### config.mk
export PLATFORM = ihp-sg13g2
export DESIGN_NAME = rr_mux_n_1
export DESIGN_NICKNAME = d
export VERILOG_FILES = /design/src/rtl/mux_pkg.sv /design/src/rtl/rr_arbiter.sv /design/src/rtl/rr_mux_n_1.sv
export SDC_FILE = /design/constraint.sdc
export NUM_CORES = 1
export LEC_CHECK = 0
export BUFFER_PORTS_ARGS = -buffer_cell sg13g2_buf_1
export CORE_MARGIN = 20
export CORE_UTILIZATION = 45
export DETAILED_ROUTE_END_ITERATION = 16
export PLACE_DENSITY = 0.73
export RECOVER_POWER = 50
export SETUP_SLACK_MARGIN = 0.4
export SYNTH_ARGS = -nofsm -noshare
export SYNTH_HDL_FRONTEND = slang
export SYNTH_HIERARCHICAL = 1
export SYNTH_SLANG_ARGS = --single-unit
### constraint.sdc
create_clock -name clk -period 2.1 [get_ports clk]
set_clock_uncertainty 0.2 [all_clocks]
set_input_delay 0.105 -clock clk [delete_from_list [all_inputs] [get_ports clk]]
set_output_delay 0.105 -clock clk [all_outputs]
set_load 0.05 [all_outputs]
### src/rtl/mux_pkg.sv
// Shared definitions for the round-robin N:1 stream mux.
// Select-width helper and packet-mode encodings.
package mux_pkg;

  localparam int MODE_BEAT = 0;
  localparam int MODE_PKT  = 1;

  function automatic int sel_width(input int n);
    return (n <= 2) ? 1 : $clog2(n);
  endfunction

endpackage

### src/rtl/rr_arbiter.sv
// Combinational round-robin arbiter.
// Double-width priority scan starting at ptr; lock narrows to one channel.
module rr_arbiter
  import mux_pkg::*;
#(
  parameter int N  = 8,
  parameter int SW = sel_width(N)
) (
  input  logic [N-1:0]  req,
  input  logic [SW-1:0] ptr,
  input  logic          lock,
  input  logic [SW-1:0] lock_ch,
  output logic [N-1:0]  gnt_onehot,
  output logic [SW-1:0] gnt_idx,
  output logic          gnt_any
);

  logic [N-1:0]   elig;
  logic [2*N-1:0] req2;

  always_comb begin
    elig = req;
    if (lock) elig = req & (N'(1) << lock_ch);
  end

  assign req2 = {elig, elig};

  // Window [ptr, ptr+N) of the doubled vector is the rotated request set.
  always_comb begin
    gnt_onehot = '0;
    gnt_idx    = '0;
    gnt_any    = 1'b0;
    for (int j = 0; j < 2*N; j++) begin
      if (!gnt_any && req2[j] &&
          j >= int'(ptr) && j < int'(ptr) + N) begin
        gnt_any             = 1'b1;
        gnt_idx             = SW'(j % N);
        gnt_onehot[j % N]   = 1'b1;
      end
    end
  end

endmodule

### src/rtl/rr_mux_n_1.sv
// Round-robin N:1 stream mux with registered output.
// Optional packet mode holds the grant until the granted channel's last beat.
module rr_mux_n_1
  import mux_pkg::*;
#(
  parameter int N        = 8,
  parameter int W        = 3,
  parameter int PKT_MODE = MODE_BEAT,
  parameter int SW       = sel_width(N)
) (
  input  logic            clk,
  input  logic            rst_n,
  input  logic [N-1:0]    in_valid,
  output logic [N-1:0]    in_ready,
  input  logic [N*W-1:0]  in_data,
  input  logic [N-1:0]    in_last,
  output logic            out_valid,
  input  logic            out_ready,
  output logic [W-1:0]    out_data,
  output logic            out_last,
  output logic [SW-1:0]   out_sel
);

  logic [SW-1:0] ptr;
  logic          lock;
  logic [SW-1:0] lock_ch;
  logic [N-1:0]  gnt_onehot;
  logic [SW-1:0] gnt_idx;
  logic          gnt_any;
  logic          load_en;
  logic          xfer;
  logic [W-1:0]  sel_data;
  logic          sel_last;
  logic [SW-1:0] ptr_nxt;

  rr_arbiter #(
    .N  (N),
    .SW (SW)
  ) u_arb (
    .req        (in_valid),
    .ptr        (ptr),
    .lock       (lock),
    .lock_ch    (lock_ch),
    .gnt_onehot (gnt_onehot),
    .gnt_idx    (gnt_idx),
    .gnt_any    (gnt_any)
  );

  assign load_en  = !out_valid || out_ready;
  assign xfer     = load_en && gnt_any;
  assign in_ready = (xfer && rst_n) ? gnt_onehot : '0;

  always_comb begin
    sel_data = '0;
    sel_last = 1'b0;
    for (int k = 0; k < N; k++) begin
      if (gnt_onehot[k]) begin
        sel_data = sel_data | in_data[k*W +: W];
        sel_last = sel_last | in_last[k];
      end
    end
  end

  assign ptr_nxt = (gnt_idx == SW'(N-1)) ? '0 : gnt_idx + SW'(1);

  always_ff @(posedge clk or negedge rst_n) begin
    if (!rst_n) begin
      out_valid <= 1'b0;
      out_data  <= '0;
      out_last  <= 1'b0;
      out_sel   <= '0;
      ptr       <= '0;
      lock      <= 1'b0;
      lock_ch   <= '0;
    end else if (load_en) begin
      if (xfer) begin
        out_valid <= 1'b1;
        out_data  <= sel_data;
        out_last  <= sel_last;
        out_sel   <= gnt_idx;
        if (PKT_MODE == MODE_PKT && !sel_last) begin
          lock    <= 1'b1;
          lock_ch <= gnt_idx;
        end else begin
          lock    <= 1'b0;
          ptr     <= ptr_nxt;
        end
      end else begin
        out_valid <= 1'b0;
      end
    end
  end

endmodule

After elaboration in Yosys (flattened, before gate mapping)
Cells that the tools add are included.
Widths: inputs -> output; s select.
Cells by class
  $lt $le $gt $ge: 23
  eq/ne operators: 1
  multiplexer cells: 65
  reductions and logical operators: 58
  add/sub/neg operators: 2
  bitwise operators: 14
Operators with widths (count)
  $lt 5x32->1 const A: 8
  $lt 4x32->1 const A: 4
  $mux 3: 23
  $lt 3x32->1 const A: 2
  $mux 1: 41
  $logic_and 1x1->1: 40
  $lt 1x32->1 const A: 1
  $lt 2x32->1 const A: 1
  $or 3x3->3: 7
  $logic_not 1->1: 16
  $ge 3x3->1 const A: 3
  $mux 8: 1
  $or 1x1->1: 7
  $ge 1x3->1 const A: 2
  $ge 2x3->1 const A: 2
  $add 3x4->5 const B: 1
  $add 3x1->3 const B: 1
  $eq 3x3->1 const B: 1
  $reduce_and 2->1: 1
  $logic_or 1x1->1: 1
Storage, ports and cells
  input bits: 43
  flip-flop bits (word level): 11
  logic and storage cells: 168

Longest topological paths before layout
Gate-level depths: netlist of run 1.
  depth after elaboration: 73
  depth in mapped cells: 11
  gate-level depth less buffers: 10

Hierarchy
Netlist of run 1, hierarchy kept.
By module, submodules not included
  rr_mux_n_1: seq. area each 538.9 um^2, area each 1157.0 um^2, cells an instance 61, instances 1
  rr_arbiter: seq. area each 0.0 um^2, area each 1144.8 um^2, cells an instance 116, instances 1

Worst setup path before layout of run 1
No wires, ideal clock.
  kind: reg-to-reg
  from: register ptr[2]
  to: register ptr[2]
  path slack: 0.241 ns
  period minus slack after synthesis: 1.859 ns
  required time: 1.778 ns
  stages on the path, launching flop included: 11
  setup time: 0.122 ns
  data arrival time: 1.537 ns
  buffers on the path: 1
  cell sequence: dfrbpq_1 > buf_1 > nand2_2 > a221oi_1 > o21ai_1 > or4_1 > o21ai_1 > or3_1 > nand2_1 > xnor2_1 > mux2_1
On the way
  word-level cells in the longest chain between the ends: 72
RTL lines
  start: declaration: line rr_mux_n_1.sv:24  | logic [SW-1:0] ptr;
  start signal: assignment: line rr_mux_n_1.sv:86  | ptr <= ptr_nxt;
  $add 3x4->5 or $ge 1x3->1 (tied branches): line rr_arbiter.sv:35  | j >= int'(ptr) && j < int'(ptr) + N) begin
  $lt 1x32->1 or $logic_and 1x1->1 (tied branches): line rr_arbiter.sv:35, rr_arbiter.sv:34
  $logic_and 1x1->1: line rr_arbiter.sv:35
  $mux 1: line rr_arbiter.sv:34  | if (!gnt_any && req2[j] &&
  $logic_not 1->1: line rr_arbiter.sv:34
  $logic_and 1x1->1 (2 in series): line rr_arbiter.sv:34
  $logic_and 1x1->1: line rr_arbiter.sv:35
  $mux 1: line rr_arbiter.sv:34
  (+56 left out)
  $mux 1: line rr_arbiter.sv:34
  $logic_not 1->1: line rr_arbiter.sv:34
  $logic_and 1x1->1: line rr_arbiter.sv:34
  $logic_and 1x1->1: line rr_arbiter.sv:35
  $mux 3 (*): line rr_arbiter.sv:34
  named net gnt_idx[1]: line rr_mux_n_1.sv:28  | logic [SW-1:0] gnt_idx;
  $add 3x1->3 or $eq 3x3->1 (tied branches): line rr_mux_n_1.sv:64  | assign ptr_nxt = (gnt_idx == SW'(N-1)) ? '0 : gnt_idx + SW'(1);
  $mux 3 (*): line rr_mux_n_1.sv:64
Mark *: on every way through the listed nets, which the timed path passes. The rest lies on a longest branch.
A chain may end at the register's enable or synchronous reset.

Worst setup path in the final report of run 1
  from: register ptr[0]
  to: register out_data[2]
RTL lines
  $add 3x4->5 or $ge 1x3->1 (tied branches): line rr_arbiter.sv:35
  $lt 1x32->1 or $logic_and 1x1->1 (tied branches): line rr_arbiter.sv:35, rr_arbiter.sv:34
  $logic_and 1x1->1: line rr_arbiter.sv:35
  $mux 1: line rr_arbiter.sv:34
  $logic_not 1->1: line rr_arbiter.sv:34
  $logic_and 1x1->1 (2 in series): line rr_arbiter.sv:34
  $logic_and 1x1->1: line rr_arbiter.sv:35
  $mux 1: line rr_arbiter.sv:34
  (+37 left out)
  named net gnt_onehot[1]: line rr_mux_n_1.sv:27  | logic [N-1:0] gnt_onehot;
  (+5 left out)
  $or 3x3->3: line rr_mux_n_1.sv:58  | sel_data = sel_data | in_data[k*W +: W];
  $mux 3 (*): line rr_mux_n_1.sv:57  | if (gnt_onehot[k]) begin
  $or 3x3->3: line rr_mux_n_1.sv:58
  $mux 3 (*): line rr_mux_n_1.sv:57
  $or 3x3->3: line rr_mux_n_1.sv:58
  $mux 3 (*): line rr_mux_n_1.sv:57
  $or 3x3->3: line rr_mux_n_1.sv:58
  $mux 3 (*): line rr_mux_n_1.sv:57
  end signal: assignment: line rr_mux_n_1.sv:78  | out_data <= sel_data;
  end: declaration: line rr_mux_n_1.sv:19  | output logic [W-1:0] out_data,
Marked as above.

==> reports/qor.txt, run 1 <==
Outcome: finished clean
Mapped Avg Cell Area: 13.0 µm²
Sw frac: 0.398
CP endpoint kind: flop
Final hold violation count: 0
Hold Crit Start: in_data[21]
CTS tree: done
Hold crit path type: in -> reg
Setup violators final: 0
Yosys Warn Count: 4
Drt drc: 0
# IOs: 59
Max Cap Viol: 0
Post-Syn Instances: 177
Share of layout cells above drive strength 1: 0.159
Vias in the first global route: 1,455
Vias: 1,616
Post-DP HPWL: 4920 µm
Register bit total from synthesis: 11
Max Fclk: 571 MHz
Critical path class: reg -> reg
Max-fanout violation count: 0
Distinct cell type count after synthesis: 36
Max Slew Vio Count: 0
Net Switching: 523 µW
Antenna Cells: 0
Reg2reg start: ptr[0]
Pre-CTS setup slack: 0.219 ns
RSZ-0062 raised after global routing: true
Data arrival, critical path: 1.60 ns
Post-Syn Area: 2300 µm²
Final nets: 327
Logic pwr share: 0.574
Clk sink count: 11
CP startpoint kind: flop
# rows: 18
Num CTS Buffers: 3
Antenna violations before repair: 0
Initial DRC count: 119
Chip height: 112 µm
R2R depth: 12
Clock network fraction of total power: 0.071
Max clock buf depth: 2
Hold Path Cell Cnt: 4
RePlAce Congestion: 0.498
Cell Chain, Critical Path: buf_4 > nor2_2 > a21oi_2 > o21ai_1 > or4_1 > buf_1 > a21oi_2 > buf_2 > buf_1 > a22oi_1 > nand4_1 > mux2_1
Drt total wl: 6390 µm
Total track usage: 0.0630
Wire per inst: 22.6 µm
R2r setup slk: 0.35 ns
CTS H-tree depth: 1
Max FO, Critical Path: 6
Seq/Total Area, Yosys: 0.234
Routed vias/inst: 5.71
CP required: 1.95 ns
Port-buffer cells: 58
Crit Reg-Reg Endpoint: out_data[2]
Die area: 12,400 µm²
Int Power: 790 µW
Die Span X: 112 µm
Setup Total Neg Slack: 0 ns
Max incr delay on CP: 0.20 ns
Max rail drop VDD: 3.72 mV
P_leak: 119 nW
Drt pass-1 iters: 4
PnR worst setup slack: 0.348 ns
Least-Margin Pin Slew: 0.229 ns
Global-route wire length before repair: 8960 µm
Layout area overhead: 38.3%
Sink of the worst hold path: out_data[0]
Starting density of the core: 0.476
Tmin final: 1.75 ns
Final ANT Viol Nets: 0
Tapcell Cnt: 0
Period utilization: 0.834
Reg power frac: 0.354
Critical Path Slowest Stage Cell: dfrbpq_2
Worst-skew pair later-pin latency: 0.16 ns
Gr ovfl total: 0
CTS Root Cell: buf_4
Core area: 4830 µm²
Power per standard cell area: 412 nW/µm²
Pin count of the biggest net entering global routing: 11
Headroom to the max-slew limit: 0.909
Clock-pin transition on the worst setup and hold timing paths: 0.04 ns
-- cell type report --
type | instances | area, µm²
fillers | 277 | 1650
flip-flops and latches | 11 | 544
clock inverters | 1 | 5.44
repair buffers | 96 | 856
inverters | 10 | 54.4
tie cells | 15 | 109
multi-input cells | 147 | 1570
clock buffers | 3 | 43.5
-- registers in the layout, indices dropped and copies added (netlist names) --
signal	count
out_data	3
out_sel	3
ptr	3
out_last	1
out_valid	1
-- routing by layer --
metal	wire length [µm]	global-route usage
Metal5	0	0
Metal4	299	0
Metal3	2270	0.0864
Metal2	3820	0.178
-- Yosys cell counts --
library cell,instances,area [µm²]
xnor2_1,1,14.5
nor2b_1,2,18.1
nand3b_1,4,50.8
nor4_2,1,21.8
buf_8,3,70.8
a21o_1,1,12.7
nand2_1,19,138
nor3_1,4,36.3
buf_16,2,90.7
and4_1,1,14.5
or3_1,3,38.1
buf_2,1,9.07
a21oi_2,1,14.5
nand2b_1,8,72.6
buf_1,2,14.5
or3_2,1,14.5
dfrbpq_1,11,539
mux2_1,10,181
nand3_1,2,18.1
a221oi_1,2,29.0
and2_1,9,81.6
nand4_1,4,43.5
or4_1,1,14.5
a21oi_1,14,127
nand2b_2,1,14.5
tielo,1,7.26
inv_1,10,54.4
and3_1,2,25.4
nor2_1,12,87.1
xor2_1,1,14.5
nor2_2,1,10.9
nor4_1,3,32.7
a22oi_1,17,184
o21ai_1,16,145
nand2_2,3,32.7
or2_1,3,27.2
-- worst max-delay path by stage --
stage | startpoint | endpoint | slack (ns) | cells past startpoint
6_report | ptr[0] | out_data[2] | 0.35 | 12
5_1_grt | ptr[0] | out_data[2] | 0.24 | 12
4_1_cts | ptr[0] | in_ready[7] | 0.38 | 8
3_5_place_dp | in_valid[2] | ptr[2] | 0.22 | 11
3_3_place_gp | ptr[0] | ptr[2] | 0.23 | 9
2_1_floorplan | ptr[2] | ptr[2] | 0.36 | 10
-- cells by family (layout without fill, tap and decap cells) --
logic type      after synthesis  count (layout)  synth area share
compound gates               51              51             0.223
mux                          10              10            0.0788
flops                        11              11             0.234
buf+inv                      18             110             0.104
other cells                   1              15           0.00315
simple gates                 84              84             0.344
xor+xnor                      2               2            0.0126
-- power groups by stage --
| stage | logic, mW | registers [mW] | clock network (mW) |
|---|---|---|---|
| 5_1_grt | 0.814 | 0.475 | 0.101 |
| 3_5_place_dp | 0.613 | 0.468 | 0 |
| 3_3_place_gp | 0.609 | 0.467 | 0 |
| 2_1_floorplan | 0.395 | 0.564 | 0 |
| 6_report | 0.754 | 0.465 | 0.0937 |
| 4_1_cts | 0.662 | 0.468 | 0.0959 |
-- worst max-delay path, delay by kind of cell, from the launching register on --
kind / cells / cell delay, ns
and+or+nand+nor: 3 / 0.36
muxes: 1 / 0.15
buffers and inverters: 4 / 0.35
AOI/OAI and AO/OA: 4 / 0.36
DFF: 1 / 0.20
-- layout by cell type, fill, tap and decap left out, types with 2 or more instances in the layout --
cell type and n:
buf_1 76, nand2_1 19, a22oi_1 17, o21ai_1 16
tielo 15, inv_1 11, a21oi_1 11, mux2_1 10
nor2_1 9, dfrbpq_1 8, buf_2 8, nand2b_1 8
and2_1 7, buf_4 7, buf_8 6, nand4_1 4
nand3b_1 4, a21oi_2 4, nor2_2 4, nor3_1 4
nand2_2 3, dfrbpq_2 3, or3_1 3, or2_1 3
nor4_2 3, and3_2 2, and2_2 2, dlygate4sd3_1 2
nand3_1 2, a221oi_1 2, nor2b_1 2
-- metrics by stage --
stage / instance area, µm² / cells / util / hold WS (ns) / total power [mW]
6_report: 3180 / 283 / 0.659 / 0.0438 / 1.31
5_1_grt: 3180 / 283 / 0.659 / 0.0557 / 1.39
4_1_cts: 2910 / 264 / 0.603 / 0.0312 / 1.23
3_5_place_dp: 2710 / 250 / 0.560 / 0.108 / 1.08
3_3_place_gp: 2710 / 250 / 0.560 / 0.0959 / 1.08
2_1_floorplan: 2420 / 191 / - / 0.00201 / 0.958
-- what timing repair did --
action	in CTS	in global routing
endpoints found under the hold margin	4	0
resized for setup	21	21
setup buffers	8	19
hold buffers	2	0
pin swaps	7	14
setup endpoints to repair	17	15
Power figures use the tool's default switching activity.
==> inputs of run 2 (changes only) <==
- PLACE_DENSITY: 0.73 -> 0.76
- clock period: 2.1 -> 1.6 ns (I/O delays scaled with it)
==> reports/qor.txt, run 2 (synthesis results as in run 1) <==
PnR worst setup slack: -0.0815 ns (-0.430 ns)
Hold crit path type: in -> reg
P_leak: 109 nW (-8.3%)
Antenna violations before repair: 0 (unchanged)
Drt pass-1 iters: 4 (unchanged)
Starting density of the core: 0.476 (unchanged)
Max rail drop VDD: 5.17 mV (+39%)
Final Power: 1.85 mW (+41%)
RSZ-0062 raised after global routing: true
Die Span X: 112 µm (unchanged)
Dpl cells: 280 (+12%)
Max incr delay on CP: 0.21 ns (about the same)
Gr ovfl total: 0 (unchanged)
Vias: 1,772 (+9.7%)
Most common cell after layout, fill and taps aside: buf_1
Initial DRC count: 125 (+5.0%)
Routed vias/inst: 5.70 (-0.22%)
Tapcell Cnt: 0 (unchanged)
# rows: 18 (unchanged)
Tmin final: 1.68 ns
Layout area overhead: 51.1%
CP endpoint kind: output pin
CP delay by family, top: compound AO/OA/AOI/OAI gates
Num CTS Buffers: 3 (unchanged)
CP required: 1.32 ns (-0.63 ns)
CTS tree: done
Vias in the first global route: 1,664 (+14%)
Cell Chain, Critical Path: nand2_2 > a221oi_1 > o21ai_1 > or4_1 > o21ai_1 > buf_2 > and2_2 > buf_8
Worst-skew pair later-pin latency: 0.17 ns (about the same)
Pre-CTS setup slack: -0.0847 ns (-0.304 ns)
Critical Path Slowest Stage Cell: dfrbpq_2
Pin count of the biggest net entering global routing: 11 (unchanged)
DRT Metal2 WL: 3900 µm (+2.0%)
Wire per inst: 22.0 µm (-2.7%)
CTS H-tree depth: 1 (unchanged)
Max FO, Critical Path: 5 (-1)
Max Cap Viol: 0 (unchanged)
Power per standard cell area: 531 nW/µm² (+29%)
Non-filler cells, final: 311 (+9.9%)
Antenna Cells: 0 (unchanged)
CTS Root Cell: buf_4
Max Fclk: 595 MHz
Die area: 12,400 µm² (unchanged)
Final nets: 355 (+8.6%)
Crit path buf inv count: 2 (-2)
Period utilization: 1.05
Core area: 4830 µm² (unchanged)
Post-DP HPWL: 5300 µm (+7.7%)
Clock-pin transition on the worst setup and hold timing paths: 0.04 ns (about the same)
Share of layout cells above drive strength 1: 0.190 (+0.0307)
Least-Margin Pin Slew: 0.227 ns (-0.00238 ns)
CP startpoint kind: flop
Metal3 WL: 2400 µm (+5.9%)
Failing checks: setup timing
R2r setup slk: -0.08 ns (-0.43 ns)
Setup violators final: 13 (+13)
Outcome: finished with violations
Most frequent cells in the layout: buf_1, nand2_1, a22oi_1, o21ai_1, tielo
Max-fanout violation count: 0 (unchanged)
RePlAce Congestion: 0.509 (+2.1%)
Final ANT Viol Nets: 0 (unchanged)
Metal4 WL: 529 µm (+77%)
Drt drc: 0 (unchanged)
# IOs: 59 (unchanged)
Max clock buf depth: 2 (unchanged)
Data arrival, critical path: 1.40 ns (-0.20 ns)
Critical path class: reg -> out
Port-buffer cells: 58 (unchanged)
Fillers: 241 (-13%)
Global-route wire length before repair: 10,500 µm (+17%)
Clk sink count: 11 (unchanged)
Biggest regs: out_data (3), out_sel (3), ptr (3)
Final hold violation count: 0 (unchanged)
Chip height: 112 µm (unchanged)
Headroom to the max-slew limit: 0.910 (+0.000948)
Total track usage: 0.0738 (+0.0108)
Max Slew Vio Count: 0 (unchanged)
Drt total wl: 6830 µm (+6.9%)
Crit path top cell by count: o21ai_1
run 2: cell types whose count changed in the layout (fill, tap and decap cells not counted), sizes merged:
cell / before / now
buf: 97 / 125
run 2: path summary, 6_finish.rpt:
check | startpoint | to | cells past startpoint
setup / recovery | ptr[0] | in_ready[2] | 8
hold reg to reg | out_data[2] | out_data[2] | 1
max in group asynchronous | rst_n | out_valid | 2
setup reg to reg | ptr[0] | out_data[2] | 10
hold / removal | in_data[12] | out_data[0] | 4
min in group asynchronous | rst_n | out_sel[2] | 2
run 2: power breakdown:
| group | switching (mW) | internal, mW | total (mW) |
|---|---|---|---|
| clock | 0.0531 | 0.0706 | 0.124 |
| combinational | 0.626 | 0.497 | 1.12 |
| sequential | 0.0531 | 0.548 | 0.601 |
| total | 0.732 | 1.12 | 1.85 |
run 2: per-layer routing:
layer	part of all wire	track usage
Metal3	0.35	0.0937
Metal5	0	0
Metal2	0.57	0.219
Metal4	0.077	0
run 2: through the flow:
step | setup TNS [ns] | hold slack, ns | instance area (µm²) | util
6_report | -0.701 | 0.0124 | 3480 | 0.720
5_1_grt | -2.48 | 0.0183 | 3480 | 0.720
4_1_cts | -0.204 | 0.0101 | 3420 | 0.708
3_5_place_dp | -0.318 | 0.101 | 3110 | 0.643
3_3_place_gp | -0.0523 | 0.0958 | 3110 | 0.643
2_1_floorplan | -0.246 | -0.0230 | 2470 | -
run 2: what timing repair did:
| action | in CTS | in global routing |
|---|---|---|
| pin swaps | 19 | 9 |
| setup buffers | 24 | 1 |
| setup endpoints to repair | 18 | 18 |
| hold buffers | 2 | 0 |
| endpoints found under the hold margin | 5 | 0 |
| gates cloned | 0 | 0 |
| resized for setup | 12 | 6 |
run 2: worst register-to-register path: stages, from the launching register on:
cell,delay (ns)
dfrbpq_2,0.21
inv_1,0.07
nand3_1,0.13
a221oi_1,0.16
buf_2,0.15
nor2_2,0.05
and4_1,0.11
buf_1,0.08
a22oi_1,0.12
nand4_1,0.16
mux2_1,0.14
run 2: area by class of cell:
| type | instances | area [µm²] | share of cell area |
|---|---|---|---|
| Sequential cell | 11 | 543 | 0.156 |
| Clock inverter | 1 | 5.44 | 0.00156 |
| Timing Repair Buffer | 124 | 1120 | 0.322 |
| Multi-Input combinational cell | 147 | 1600 | 0.461 |
| Inverter | 10 | 54.4 | 0.0156 |
| Clock buffer | 3 | 43.5 | 0.0125 |
| Tie cell | 15 | 109 | 0.0313 |
==> inputs of run 3 (changes only) <==
--- a/config.mk
+++ b/config.mk
@@ -11,2 +11,3 @@
 export DETAILED_ROUTE_END_ITERATION = 16
+export HOLD_SLACK_MARGIN = 0.15
 export PLACE_DENSITY = 0.76
@@ -14,2 +15,3 @@
 export SETUP_SLACK_MARGIN = 0.4
+export SKIP_LAST_GASP = 1
 export SYNTH_ARGS = -nofsm -noshare
--- a/constraint.sdc
+++ b/constraint.sdc
@@ -4,2 +4,2 @@
 set_output_delay 0.08 -clock clk [all_outputs]
-set_load 0.05 [all_outputs]
+set_load 0.02 [all_outputs]
==> reports/qor.txt, run 3 (synthesis results as in run 1) <==
Outcome: finished with violations
Failing checks: setup timing
Tmin final: 1.91 ns (+0.230 ns)
Vias in the first global route: 1,934 (+16%)
Reg2reg start: ptr[0]
CTS Root Cell: buf_4
Die area: 12,400 µm² (unchanged)
Max Slew Vio Count: 0 (unchanged)
Biggest regs: out_data (3), out_sel (3), ptr (3)
Core area: 4830 µm² (unchanged)
CTS H-tree depth: 1 (unchanged)
Final hold violation count: 0 (unchanged)
CP startpoint kind: flop
Sink of the worst hold path: ptr[1]
Crit Reg-Reg Endpoint: out_last
Vias: 2,253 (+27%)
Most frequent cells in the layout: buf_1, dlygate4sd3_1, a22oi_1, nand2_1, o21ai_1
# rows: 18 (unchanged)
Hold Crit Start: ptr[1]
Max Cap Viol: 0 (unchanged)
Layout area overhead: 80.8%
CP endpoint kind: output pin
Hold crit path type: reg -> reg
Non-filler cells, final: 348 (+12%)
Clock network fraction of total power: 0.063 (-0.004)
# IOs: 59 (unchanged)
Drt pass-1 iters: 4 (unchanged)
Max FO, Critical Path: 4 (-1)
Reg area: 543 µm² (unchanged)
Num CTS Buffers: 3 (unchanged)
Logic pwr share: 0.640 (+0.033)
Tapcell Cnt: 0 (unchanged)
Drt total wl: 10,600 µm (+55%)
Reg power frac: 0.297 (-0.029)
RePlAce Congestion: 0.516 (+1.4%)
Max clock buf depth: 2 (unchanged)
Setup violators final: 17 (+4)
Port-buffer cells: 58 (unchanged)
Pin count of the biggest net entering global routing: 11 (unchanged)
Multi-input logic area: 1630 µm² (+1.4%)
Antenna Cells: 0 (unchanged)
Share of layout cells above drive strength 1: 0.201 (+0.0114)
Global-route wire length before repair: 13,600 µm (+30%)
Antenna violations before repair: 0 (unchanged)
Data arrival, critical path: 1.63 ns (+0.23 ns)
Sw frac: 0.375 (-0.0215)
Drt drc: 0 (unchanged)
Total track usage: 0.103 (+0.0290)
Critical path class: reg -> out
Max rail drop VDD: 5.37 mV (+3.9%)
Final nets: 392 (+10%)
Die Span X: 112 µm (unchanged)
Power per standard cell area: 494 nW/µm² (-6.9%)
Worst-skew pair later-pin latency: 0.17 ns (about the same)
Int Power: 1.29 mW (+15%)
Final ANT Viol Nets: 0 (unchanged)
Period utilization: 1.19 (+0.144)
Wire per inst: 30.3 µm (+38%)
Dpl cells: 281 (+0.36%)
Chip height: 112 µm (unchanged)
Pre-CTS setup slack: -0.0938 ns (-0.00909 ns)
CTS tree: done
Initial DRC count: 229 (+83%)
Hold Path Cell Cnt: 1 (-3)
WHS: 0.183 ns (+0.170 ns)
Gr ovfl total: 0 (unchanged)
Net Switching: 771 µW (+5.4%)
R2r setup slk: -0.31 ns (-0.23 ns)
Starting density of the core: 0.476 (unchanged)
Setup Total Neg Slack: -4.11 ns (-3.41 ns)
Clock-pin transition on the worst setup and hold timing paths: 0.04 ns (about the same)
Most common cell after layout, fill and taps aside: buf_1
Least-Margin Pin Slew: 0.263 ns (+0.0363 ns)
Post-DP HPWL: 5150 µm (-2.7%)
Headroom to the max-slew limit: 0.895 (-0.0145)
CP required: 1.32 ns (about the same)
Final core occ: 0.861 (+0.141)
RSZ-0062 raised after global routing: true
P_leak: 88.7 nW (-19%)
Max-fanout violation count: 0 (unchanged)
PnR worst setup slack: -0.311 ns (-0.230 ns)
Max Fclk: 523 MHz (-12%)
R2R depth: 12 (+2)
Clk sink count: 11 (unchanged)
Routed vias/inst: 6.47 (+14%)
Fillers: 162 (-33%)
[run 3: cell count changes in the layout (fill, tap and decap cells not counted), moves of 2 or more]
| cell | delta |
|---|---|
| a21oi_1 | -2 |
| buf_4 | +3 |
| inv_1 | -2 |
| nand2_2 | +2 |
| a21oi_2 | +2 |
| dlygate4sd3_1 | +40 |
| buf_1 | -6 |
| nand2_1 | -2 |
[run 3: cell type report]
class | count | area share
clock buffers | 3 | 0.0105
flip-flops and latches | 11 | 0.130
inverters | 10 | 0.0148
tie cells | 15 | 0.0262
clock inverters | 1 | 0.00131
repair buffers | 161 | 0.426
multi-input cells | 147 | 0.391
[run 3: metal layers]
metal | wire [µm] | GRT usage | share of wire | up-vias
Metal3 | 3290 | 0.109 | 0.31 | 252
Metal2 | 5030 | 0.302 | 0.48 | 1026
Metal4 | 2240 | 0.0313 | 0.21 | 0
Metal1 | - | - | - | 975
Metal5 | 0 | 0 | 0 | -
[run 3: worst max-delay path, stage by stage, from the launching register on]
cell and delay (ns):
dfrbpq_2 0.22, nand2_2 0.08, a221oi_1 0.25, o21ai_1 0.15
or4_1 0.20, o21ai_1 0.15, buf_2 0.14, buf_2 0.08
and2_2 0.11, buf_8 0.08
[run 3: power by group through the flow]
stage	Sequential [mW]	Combinational (mW)	Clock [mW]
finish	0.611	1.32	0.129
global route	0.623	1.39	0.143
CTS	0.595	1.05	0.126
detailed placement	0.604	0.813	0
global placement	0.600	0.805	0
floorplan	0.646	0.521	0
[run 3: per-stage QoR]
stage               power, mW  cell area, µm²
floorplan                1.17            2460
global placement         1.40            2990
detailed placement       1.42            2990
CTS                      1.77            3910
global route             2.15            4160
finish                   2.06            4160
[run 3: how the worst max path moves through the flow]
stage | start | end | slack, ns | cells after the start
finish | ptr[0] | in_ready[2] | -0.31 | 9
global route | ptr[0] | in_ready[2] | -0.39 | 9
CTS | ptr[0] | in_ready[2] | -0.05 | 9
detailed placement | in_valid[1] | ptr[2] | -0.09 | 11
global placement | in_valid[1] | ptr[2] | -0.03 | 11
floorplan | ptr[2] | ptr[2] | -0.13 | 10
[run 3: timing repair]
item,CTS,global route
setup buffers,10,11
hold endpoints to repair,14,0
hold buffers,42,0
pin swaps,15,25
setup endpoints to repair,18,18
resized for setup,24,26
